==> src/rtl/instr_entry.sv <==
// Instruction entry: three presses (op, ra, rb) build an instruction offered on a valid/ready port.
// Optional button debounce is enabled by defining INSTR_ENTRY_DEBOUNCE_EN.
module instr_entry #(
    parameter int DEBOUNCE_CYCLES = 250000
) (
    input  logic       clock,
    input  logic       reset_n,
    input  logic       setButton,
    input  logic [3:0] inputs,
    input  logic       instr_ready,
    output logic       instr_valid,
    output logic [3:0] instr_op,
    output logic [3:0] instr_ra,
    output logic [3:0] instr_rb,
    output logic [1:0] phase,
    output logic [3:0] live_value,
    output logic       err
);

    typedef enum logic [1:0] {
        S_OP    = 2'd0,
        S_RA    = 2'd1,
        S_RB    = 2'd2,
        S_ISSUE = 2'd3
    } state_t;

    state_t     state;
    logic       btn_s1;
    logic       btn_s2;
    logic [3:0] in_s1;
    logic [3:0] in_s2;
    logic [1:0] settle;
    logic       settled;
    logic       deb_level;
    logic       prev_level;
    logic       press;

    // Two-flop synchronizers; the button idles released (high) out of reset.
    always_ff @(posedge clock or negedge reset_n) begin
        if (!reset_n) begin
            btn_s1 <= 1'b1;
            btn_s2 <= 1'b1;
            in_s1  <= 4'd0;
            in_s2  <= 4'd0;
        end else begin
            btn_s1 <= setButton;
            btn_s2 <= btn_s1;
            in_s1  <= inputs;
            in_s2  <= in_s1;
        end
    end

    assign live_value = in_s2;

    // Marks when the synchronizer has flushed its reset value and shows the real pin.
    always_ff @(posedge clock or negedge reset_n) begin
        if (!reset_n) begin
            settle <= 2'b00;
        end else begin
            settle <= {settle[0], 1'b1};
        end
    end

    assign settled = settle[1];

`ifdef INSTR_ENTRY_DEBOUNCE_EN
    localparam int CW = $clog2(DEBOUNCE_CYCLES + 1);

    logic [CW-1:0] cnt;

    // Accept a level change only after it has held for DEBOUNCE_CYCLES cycles.
    always_ff @(posedge clock or negedge reset_n) begin
        if (!reset_n) begin
            cnt       <= '0;
            deb_level <= 1'b0;
        end else if (!settled || (btn_s2 == deb_level)) begin
            cnt <= '0;
        end else if (cnt == CW'(DEBOUNCE_CYCLES - 1)) begin
            cnt       <= '0;
            deb_level <= btn_s2;
        end else begin
            cnt <= cnt + CW'(1);
        end
    end
`else
    // Held at "pressed" until the synchronizer has flushed, so a button held
    // through reset release cannot look like a fresh press.
    assign deb_level = settled ? btn_s2 : 1'b0;
`endif

    // Falling edge of the debounced level becomes a one-cycle press pulse.
    always_ff @(posedge clock or negedge reset_n) begin
        if (!reset_n) begin
            prev_level <= 1'b0;
            press      <= 1'b0;
        end else begin
            prev_level <= deb_level;
            press      <= prev_level & ~deb_level;
        end
    end

    // Entry sequencer with registered fields, valid and error pulse.
    always_ff @(posedge clock or negedge reset_n) begin
        if (!reset_n) begin
            state       <= S_OP;
            instr_valid <= 1'b0;
            instr_op    <= 4'd0;
            instr_ra    <= 4'd0;
            instr_rb    <= 4'd0;
            err         <= 1'b0;
        end else begin
            err <= 1'b0;
            unique case (state)
                S_OP: begin
                    if (press) begin
                        instr_op <= live_value;
                        state    <= S_RA;
                    end
                end
                S_RA: begin
                    if (press) begin
                        if (live_value[3]) begin
                            err <= 1'b1;
                        end else begin
                            instr_ra <= live_value;
                            state    <= S_RB;
                        end
                    end
                end
                S_RB: begin
                    if (press) begin
                        if (live_value[3]) begin
                            err <= 1'b1;
                        end else begin
                            instr_rb    <= live_value;
                            instr_valid <= 1'b1;
                            state       <= S_ISSUE;
                        end
                    end
                end
                S_ISSUE: begin
                    if (instr_ready) begin
                        instr_valid <= 1'b0;
                        state       <= S_OP;
                    end
                end
                default: begin
                    instr_valid <= 1'b0;
                    state       <= S_OP;
                end
            endcase
        end
    end

    assign phase = state;

endmodule

==> config.mk <==
export PLATFORM = asap7
export DESIGN_NAME = instr_entry
export DESIGN_NICKNAME = d
export VERILOG_FILES = /design/src/rtl/instr_entry.sv
export SDC_FILE = /design/constraint.sdc
export NUM_CORES = 1
export LEC_CHECK = 0
export BUFFER_PORTS_ARGS = -buffer_cell BUFx2_ASAP7_75t_R
export CAP_MARGIN = 20
export CORE_MARGIN = 1
export CORE_UTILIZATION = 50
export CORNER = WC
export CTS_BUF_LIST = BUFx16f_ASAP7_75t_R
export DETAILED_ROUTE_END_ITERATION = 6
export PLACE_DENSITY = 0.73
export SYNTH_ARGS = -nofsm -noshare
export SYNTH_HDL_FRONTEND = slang
export SYNTH_SLANG_ARGS = --single-unit
==> constraint.sdc <==
# times in ps, capacitances in fF
create_clock -name clock -period 346 [get_ports clock]
set_clock_uncertainty 10 [all_clocks]
set_input_delay 103.8 -clock clock [delete_from_list [all_inputs] [get_ports clock]]
set_output_delay 103.8 -clock clock [all_outputs]
set_load 3 [all_outputs]
==> metrics.md, run 1 <==
| Metric | Value |
|---|---|
| N_diodes | `0` |
| Leak | `186 nW` |
| Yosys cell types | `19` |
| Port bufs | `25` |
| Min cycle time layout | `340 ps` |
| Detailed Route WL | `247 um` |
| Chip Width | `between 7 and 8 um` |
| Maximum fanout along the worst path | `5` |
| Seq/Total Area, Yosys | `0.667` |
| Num Clock Sinks | `28` |
| Worst path slowest cell | `DFFASRHQNx1` |
| Finished Core Util | `0.709` |
| Setup_tns | `0 ps` |
| Setup crit end kind | `output port` |
| Clock slew at reported path FFs | `16 ps` |
| FF-to-FF setup slack | `9 ps` |
| Routability cong. | `0.485` |
| RSZ-0062 raised after global routing | `false` |
| I/O pin cnt | `28` |
| FP Rows | `20` |
| HPWL after DPL | `193 um` |
| Simple logic cell fraction of the synthesized area | `0.112` |
| Reg2Reg Capture Point | `instr_rb[2]$_DFFE_PN0P_` |
| Nets | `between 150 and 200` |
| Die Y-Extent | `7.64 um` |
| H-tree depth | `1` |
| Worst-skew pair later-pin latency | `51 ps` |
| Crit path max-delay family | `flip-flops` |
| WP data arrival | `226 ps` |
| First-pass GRT wire length | `418 um` |
| Largest net degree at the start of global routing | `21` |
| Global route total overflow | `0` |
| MaxCap Viol Count | `0` |
| Initial core utilization | `0.525` |
| # fillers | `158` |
| Count of antenna-violating nets left after detailed routing | `0` |
| Maximum vdd ir drop | `between 7 and 8 mV` |
| Post-synth top cells | `28 x DFFASRHQNx1, 23 x INVx1, 13 x NAND2x1` |
| Post-synth top area share | `0.667` |
| CTS Root Cell | `BUFx16f` |
| CP Launch Type | `flop` |
| Via density | `5.02` |
| Register bit count reported by yosys | `28` |
| Aggregate global-route resource usage | `0.0553` |
| Hold Path Origin | `inputs[1]` |
| PD cells | `12,800 nW/um2` |
| Adder-Cell Fraction of Synth Area | `0` |
| Tightest Pin Transition | `143 ps` |
| Synthesis Warnings | `1` |
| Count leader, synth | `DFFASRHQNx1` |
| Max_slew headroom | `0.552` |
| Layout area overhead | `35.1%` |
| Vias in the first global route | `around 950` |
| Worst Hold Path EP | `in_s1[1]$_DFF_PN0_` |
| Synth top area cells | `DFFASRHQNx1 67%, NAND2x1 7.1%, OA21x2 6.4%` |
| CP cell instances | `INVx4 > BUFx6f` |
| Largest stage delay, worst path | `121 ps` |
| CTS Buf Count | `3` |
| R2r worst-path depth | `5` |
| Drt wl/cell | `1.25 um` |
| CTS tree | `built` |
| Cell taking the most area after synthesis | `DFFASRHQNx1` |
| Status | `finished, final reports clean` |
| Buf/Inv on CP | `2` |
| Drt first-iter violations | `20` |
| WHS Path Cells | `1` |
| Drt pass-1 iters | `2` |
| Syn Inst Count | `97` |
| Share of layout cells above drive strength 1 | `0.344` |
| FFs w/ async S/R, synth | `1.00` |
| Mapped cell area | `15.9 um2` |
| Largest family of logic cells by synthesized area | `simple AND/OR/NAND/NOR gates` |
| Core footprint | `30.3 um2` |
| Vias | `988` |
| Critical path required time | `232 ps` |
| Reg-to-Reg Start | `phase[0]$_DFFE_PN0P_` |
| Hold_buf cts | `0` |
| Final setup vio count | `0` |
| Pins Over Slew Limit | `0` |
| CTS Buffer Depth | `2` |
| DRC | `0` |
| WS Path Type | `reg2out` |
| FMAX | `2950 MHz` |
| Ratio of final minimum period to clock period | `0.981` |
| Die area | `58.4 um2` |
| Worst Hold Class | `in2reg` |
| Compound-Gate Fraction of Synth Area | `0.0971` |
| Syn Area/Cell | `0.164 um2` |
| XOR/XNOR share of the synthesized area | `0.0101` |
| Final hold violations | `0` |
| Post-synth top flop | `DFFASRHQNx1` |
## layout by cell type (no fill, tap or decap), types with 2 or more instances in the layout
cell type | Yosys | layout
NAND2x1 | 13 | 13
BUFx6f | 2 | 3
INVx1 | 23 | 22
BUFx16f | 0 | 3
BUFx3 | 0 | 2
DFFASRHQNx1 | 28 | 28
TIEHIx1 | 1 | 29
NOR2x1 | 2 | 2
BUFx2 | 3 | 28
INVx2 | 1 | 2
AO21x1 | 3 | 3
OR3x1 | 2 | 2
OA21x2 | 10 | 10
TIELOx1 | 1 | 2
## how the worst max path moves through the flow
stage                     cells after the start                 endpoint                 start  slack, ps
after floorplan                               5     phase[0]$_DFFE_PN0P_  phase[1]$_DFFE_PN0P_          3
after global placement                        3  instr_op[3]$_DFFE_PN0P_  phase[1]$_DFFE_PN0P_         16
after detailed placement                      3  instr_op[0]$_DFFE_PN0P_  phase[1]$_DFFE_PN0P_          9
after CTS                                     2                 phase[1]  phase[1]$_DFFE_PN0P_          3
after global routing                          2                 phase[1]  phase[1]$_DFFE_PN0P_          1
final                                         2                 phase[1]  phase[1]$_DFFE_PN0P_          6
## layer usage
layer  GRT usage  up-vias  wire length, um
M1             -      371                -
M2         0.110      548               89
M3         0.110       48              124
M4        0.0233       21               19
M5        0.0310        0               15
M6             0        0                0
M7             0        -                0
## kinds of logic (layout without fill, tap and decap cells)
kind of cell              Yosys count  count (layout)
xor gates and xnor gates            1               1
DFF                                28              28
buffers and inverters              31              62
other                               2              31
AOI/OAI and AO/OA                  15              15
and+or+nand+nor                    20              20
## sequential cells by signal, indices dropped and copies added, names as in the netlist
name	flops
btn_s1	1
btn_s2	1
err	1
in_s1	4
instr_op	4
instr_ra	3
instr_rb	3
instr_valid	1
live_value	4
phase	2
press	1
prev_level	1
settle	2
## repair_timing
item | 4_1_cts | 5_1_grt
endpoints found under the setup margin | 2 | 10
setup buffers | 2 | 1
pin swaps | 0 | 0
resized for setup | 2 | 8
## report_power, final
part | leakage (nW) | switching, W | internal [W]
Sequential | 68.2 | 0.0000115 | 0.0000920
Clock | 21.2 | 0.0000235 | 0.0000470
Combinational | 96.6 | 0.0000504 | 0.0000509
## cell type report
class                   count  area (um2)  area share
inverters                  26        1.24      0.0576
clock buffers               3       0.962      0.0447
tie cells                  31        1.36      0.0631
repair buffers             33        2.65       0.123
well taps                  40        1.17      0.0542
multi-input cells          36        3.51       0.163
flip-flops and latches     28        10.6       0.494
## through the flow
stage                     hold WS (ps)  std cells  power (W)  area (um2)  worst slack (ps)
after global placement            57.6        191   0.000196        20.1              16.1
final                             44.4        197   0.000275        21.5              6.49
after CTS                         44.4        196   0.000272        21.2              2.95
after detailed placement          58.6        191   0.000198        20.1              8.69
after global routing              42.7        197   0.000284        21.5              1.08
after floorplan                   51.0        126   0.000172        17.2              3.27
Power figures use the tool's default switching activity.
==> run 2, diff against run 1 <==
- CELL_PAD_IN_SITES_DETAIL_PLACEMENT: default -> 2
- CELL_PAD_IN_SITES_GLOBAL_PLACEMENT: default -> 2
- CORE_UTILIZATION: 50 -> 36
- PLACE_DENSITY: 0.73 -> 0.77
- REMOVE_ABC_BUFFERS: default -> 1
==> metrics.md, run 2 (synthesis gave the netlist of run 1 again) <==
| Metric | Value |
|---|---|
| M3 WL | `130 um (+4.8%)` |
| Most frequent cells in the layout | `29 x TIEHIx1, 29 x BUFx2, 28 x DFFASRHQNx1` |
| Largest net degree at the start of global routing | `20 (-4.8%)` |
| Detailed Route WL | `272 um (+10%)` |
| CTS tree | `built` |
| Finished Core Util | `0.504 (-0.205)` |
| Worst Hold Class | `in2reg` |
| I/O pin cnt | `28 (unchanged)` |
| CP Launch Type | `flop` |
| Via density | `4.68 (-6.8%)` |
| Pins Over Slew Limit | `0 (unchanged)` |
| Count of antenna-violating nets left after detailed routing | `0 (unchanged)` |
| Status | `finished, final reports clean` |
| Tightest Pin Transition | `135 ps (-7.85 ps)` |
| Area of the multi-input gates | `3.48 um2 (-0.83%)` |
| Routability cong. | `0.488 (+0.58%)` |
| Layout area overhead | `35.1% (unchanged)` |
| First-pass GRT wire length | `459 um (+9.8%)` |
| Vias in the first global route | `1,000 (+5.2%)` |
| Worst-skew pair later-pin latency | `51 ps (about the same)` |
| Nets | `166 (-0.60%)` |
| CTS Root Cell | `BUFx16f` |
| Min cycle time layout | `343 ps (+3.17 ps)` |
| Register area | `10.6 um2 (unchanged)` |
| Setup crit end kind | `output port` |
| Critical path required time | `232 ps (about the same)` |
| CTS Buffer Depth | `2 (unchanged)` |
| # fillers | `286 (+81%)` |
| PD cells | `12,600 nW/um2 (-1.3%)` |
| RSZ-0062 raised after global routing | `true` |
| Vias | `954 (-3.4%)` |
| FMAX | `2920 MHz (-0.92%)` |
| Die area | `74.8 um2 (+28%)` |
| Max_slew headroom | `0.577 (+0.0245)` |
| Maximum fanout along the worst path | `5 (unchanged)` |
| Reg2Reg Capture Point | `instr_ra[0]$_DFFE_PN0P_` |
| Final setup vio count | `0 (unchanged)` |
| MaxCap Viol Count | `0 (unchanged)` |
| Chip Width | `8.65 um (+13%)` |
| Num Clock Sinks | `28 (unchanged)` |
| Post-DP Area | `20.3 um2 (+1.2%)` |
| Maximum vdd ir drop | `2.55 mV (-67%)` |
| Global route total overflow | `0 (unchanged)` |
| FF-to-FF setup slack | `8 ps (about the same)` |
| Setup_tns | `0 ps (unchanged)` |
| Reg-to-Reg Start | `phase[1]$_DFFE_PN0P_` |
| Design area | `21.5 um2 (unchanged)` |
| CP endpoint | `phase[1]` |
| Initial core utilization | `0.373 (-0.152)` |
| WS Path Type | `reg2out` |
| Final hold violations | `0 (unchanged)` |
| WP data arrival | `229 ps (+3 ps)` |
| H-tree depth | `1 (unchanged)` |
| CTS Buf Count | `3 (unchanged)` |
| Beginning of the critical path | `phase[1]$_DFFE_PN0P_` |
| Ratio of final minimum period to clock period | `0.990 (+0.00916)` |
| Drt first-iter violations | `19 (-5.0%)` |
| FP Rows | `24 (+20%)` |
| Hold_buf cts | `0 (unchanged)` |
| HPWL after DPL | `220 um (+14%)` |
| M2 Wirelength | `110 um (+24%)` |
| Hold WS | `43.8 ps (-0.559 ps)` |
| WL M4 | `19 um (unchanged)` |
| Share of layout cells above drive strength 1 | `0.321 (-0.0234)` |
| Aggregate global-route resource usage | `0.0481 (-0.00724)` |
| Port bufs | `25 (unchanged)` |
| Die Y-Extent | `8.65 um (+13%)` |
| Drt pass-1 iters | `2 (unchanged)` |
| DRC | `0 (unchanged)` |
| R2r worst-path depth | `4 (-1)` |
| Core footprint | `42.7 um2 (+41%)` |
| Clock slew at reported path FFs | `17 ps (about the same)` |
| Drt wl/cell | `1.33 um (+6.3%)` |
| Leak | `180 nW (-3.3%)` |
| Pwr Total | `0.000272 W (-1.3%)` |
| N_diodes | `0 (unchanged)` |
-- run 2: changes by cell type in the layout (fill, tap and decap cells not counted), sizes merged --
cell,change
BUF,-1
-- run 2: report_power, final --
part,switching [W],internal [W]
logic,0.0000487,0.0000472
clock network,0.0000247,0.0000470
registers,0.0000121,0.0000919
total,0.0000856,0.000186
-- run 2: worst min path at each step --
stage / slack, ps / startpoint / endpoint / cells past startpoint
3_5_place_dp: 59 / in_s1[2]$_DFF_PN0_ / live_value[2]$_DFF_PN0_ / 1
3_3_place_gp: 58 / in_s1[2]$_DFF_PN0_ / live_value[2]$_DFF_PN0_ / 1
2_1_floorplan: 51 / reset_n / btn_s1$_DFF_PN1_ / 0
5_1_grt: 44 / inputs[3] / in_s1[3]$_DFF_PN0_ / 1
6_report: 44 / inputs[1] / in_s1[1]$_DFF_PN0_ / 1
4_1_cts: 44 / inputs[1] / in_s1[1]$_DFF_PN0_ / 1
-- run 2: cell type report --
cell class / count / area share
Multi-Input combinational cell: 36 / 0.162
Inverter: 26 / 0.0569
Sequential cell: 28 / 0.494
Tap cell: 48 / 0.0651
Timing Repair Buffer: 32 / 0.115
Tie cell: 31 / 0.0631
Clock buffer: 3 / 0.0447
-- run 2: layer usage --
metal / vias to the layer above / track usage / share of wire
M7: - / 0 / 0
M6: 0 / 0 / 0
M5: 0 / 0.0217 / 0.040
M4: 18 / 0.0174 / 0.070
M3: 44 / 0.0944 / 0.48
M2: 523 / 0.102 / 0.40
M1: 369 / - / -
-- run 2: timing repair --
item | 4_1_cts | 5_1_grt
endpoints found under the setup margin | 1 | 3
setup buffers | 0 | 2
resized for setup | 1 | 2
-- run 2: worst max-delay path: stages, from the launching register on --
cell	delay (ps)
DFFASRHQNx1	121
INVx4	24
BUFx4f	32
-- run 2: stage by stage --
| step | setup WS (ps) | std cells |
|---|---|---|
| floorplan | 6.17 | 121 |
| finish | 3.32 | 204 |
| global placement | 23.0 | 199 |
| detailed placement | 11.1 | 199 |
| global route | -1.04 | 204 |
| CTS | 0.540 | 202 |
==> run 3, diff against run 2 <==
--- a/constraint.sdc
+++ b/constraint.sdc
@@ -5,2 +5,2 @@
 set_output_delay 103.8 -clock clock [all_outputs]
-set_load 3 [all_outputs]
+set_load 10 [all_outputs]
==> metrics.md, run 3 (synthesis gave the netlist of run 1 again) <==
| Metric | Value |
|---|---|
| Num Clock Sinks | `28 (unchanged)` |
| HPWL after DPL | `233 um (+6.2%)` |
| CTS Root Cell | `BUFx16f` |
| Tightest Pin Transition | `188 ps (+52.2 ps)` |
| Pwr Total | `0.000333 W (+22%)` |
| CP cell instances | `BUFx3 > OR4x2 > NAND2x1 > OA21x2` |
| Placed insts | `198 (-0.50%)` |
| Drt pass-1 iters | `2 (unchanged)` |
| H-tree depth | `1 (unchanged)` |
| Largest stage delay, worst path | `110 ps (-11 ps)` |
| Fin cells | `206 (+0.98%)` |
| FMAX | `2920 MHz (about the same)` |
| Routability cong. | `0.485 (-0.59%)` |
| Maximum fanout along the worst path | `6 (+1)` |
| PD cells | `15,100 nW/um2 (+19%)` |
| CTS Buffer Depth | `2 (unchanged)` |
| Core footprint | `42.7 um2 (unchanged)` |
| Setup_tns | `0 ps (unchanged)` |
| Most frequent cells in the layout | `29 x TIEHIx1, 28 x DFFASRHQNx1, 20 x INVx1` |
| Hold WS | `42.7 ps (-1.10 ps)` |
| Min cycle time layout | `343 ps (+0.235 ps)` |
| Detailed Route WL | `299 um (+9.9%)` |
| Design area | `22.1 um2 (+2.8%)` |
| Post-DP Area | `20.2 um2 (-0.72%)` |
| Largest net degree at the start of global routing | `29 (+45%)` |
| Status | `finished, final reports clean` |
| Setup crit end kind | `flop` |
| N_diodes | `0 (unchanged)` |
| Final hold violations | `0 (unchanged)` |
| # fillers | `296 (+3.5%)` |
| Maximum vdd ir drop | `2.80 mV (+10%)` |
| Port bufs | `25 (unchanged)` |
| Aggregate global-route resource usage | `0.0521 (+0.00397)` |
| Reg-to-Reg Start | `phase[1]$_DFFE_PN0P_` |
| Vias in the first global route | `1,026 (+2.6%)` |
| Count of antenna-violating nets left after detailed routing | `0 (unchanged)` |
| Layout area overhead | `38.8%` |
| CTS tree | `built` |
| FP Rows | `24 (unchanged)` |
| Die area | `74.8 um2 (unchanged)` |
| Hold Path Origin | `inputs[2]` |
| WS Path Type | `reg2reg` |
| Share of layout cells above drive strength 1 | `0.354 (+0.0339)` |
| WP data arrival | `354 ps (+125 ps)` |
| Initial core utilization | `0.373 (unchanged)` |
| Nets | `167 (+0.60%)` |
| Ratio of final minimum period to clock period | `0.991 (about the same)` |
| Vias | `970 (+1.7%)` |
| CP Launch Type | `flop` |
| Max_slew headroom | `0.414 (-0.163)` |
| Pins Over Slew Limit | `0 (unchanged)` |
| DRC | `0 (unchanged)` |
| Critical path required time | `357 ps (+125 ps)` |
| Leak | `195 nW (+8.4%)` |
| Hold_buf cts | `0 (unchanged)` |
| Worst Hold Class | `in2reg` |
| Drt wl/cell | `1.45 um (+8.9%)` |
| RSZ-0062 raised after global routing | `true` |
| First-pass GRT wire length | `484 um (+5.4%)` |
| Global route total overflow | `0 (unchanged)` |
| Die Y-Extent | `8.65 um (unchanged)` |
| Final setup vio count | `0 (unchanged)` |
| Via density | `4.71 (+0.69%)` |
| Clock slew at reported path FFs | `18 ps (about the same)` |
| Beginning of the critical path | `phase[1]$_DFFE_PN0P_` |
| CTS Buf Count | `3 (unchanged)` |
| MaxCap Viol Count | `0 (unchanged)` |
| I/O pin cnt | `28 (unchanged)` |
| Chip Width | `8.65 um (unchanged)` |
| Drt first-iter violations | `6 (-13)` |
| Worst-skew pair later-pin latency | `52 ps (about the same)` |
| Worst path slowest cell | `DFFASRHQNx1` |
| Commonest non-fill, non-tap cell in the layout | `TIEHIx1` |
## run 3: worst max-delay path, delay by kind of cell, from the launching register on
family	cells	cell delay, ps
DFF	1	110
and+or+nand+nor	2	109
buffers and inverters	1	46
AOI/OAI and AO/OA	1	35
## run 3: final timing paths
| path | endpoint | slack [ps] | cells after the start |
|---|---|---|---|
| max | instr_rb[0]$_DFFE_PN0P_ | 3 | 4 |
| min | in_s1[2]$_DFF_PN0_ | 43 | 1 |
| max reg2reg | instr_rb[0]$_DFFE_PN0P_ | 3 | 4 |
| min reg2reg | live_value[2]$_DFF_PN0_ | 58 | 1 |
| max in group asynchronous | btn_s1$_DFF_PN1_ | 162 | 1 |
| min in group asynchronous | in_s1[1]$_DFF_PN0_ | 77 | 1 |
## run 3: layer usage
metal  up-vias  wire length, um  GRT usage
M7           -                0          0
M6           0                0          0
M5           0               12     0.0234
M4          18               22     0.0207
M3          42              162      0.110
M2         538              101     0.0998
M1         372                -          -
## run 3: timing repair
item	4_1_cts	5_1_grt
setup buffers	1	3
endpoints found under the setup margin	10	16
gates resized for setup	19	11
## run 3: final cells by class
class	count	area (um2)	area share
clock buffers	3	0.962	0.0435
clock inverters	1	0.0729	0.00330
inverters	26	1.27	0.0574
multi-input cells	36	3.50	0.158
flip-flops and latches	28	10.6	0.480
well taps	48	1.40	0.0633
tie cells	31	1.36	0.0613
repair buffers	33	2.93	0.133
## run 3: where the power goes
group	total [W]	internal [W]	switching, W
combinational	0.000155	0.0000543	0.000100
clock	0.0000743	0.0000480	0.0000263
sequential	0.000104	0.0000919	0.0000119
## run 3: metrics by stage
| step | worst slack (ps) | utilization |
|---|---|---|
| global route | -1.55 | 0.518 |
| global placement | 22.1 | 0.473 |
| floorplan | -18.3 | - |
| detailed placement | 12.3 | 0.473 |
| CTS | -0.0151 | 0.508 |
| finish | 3.08 | 0.518 |
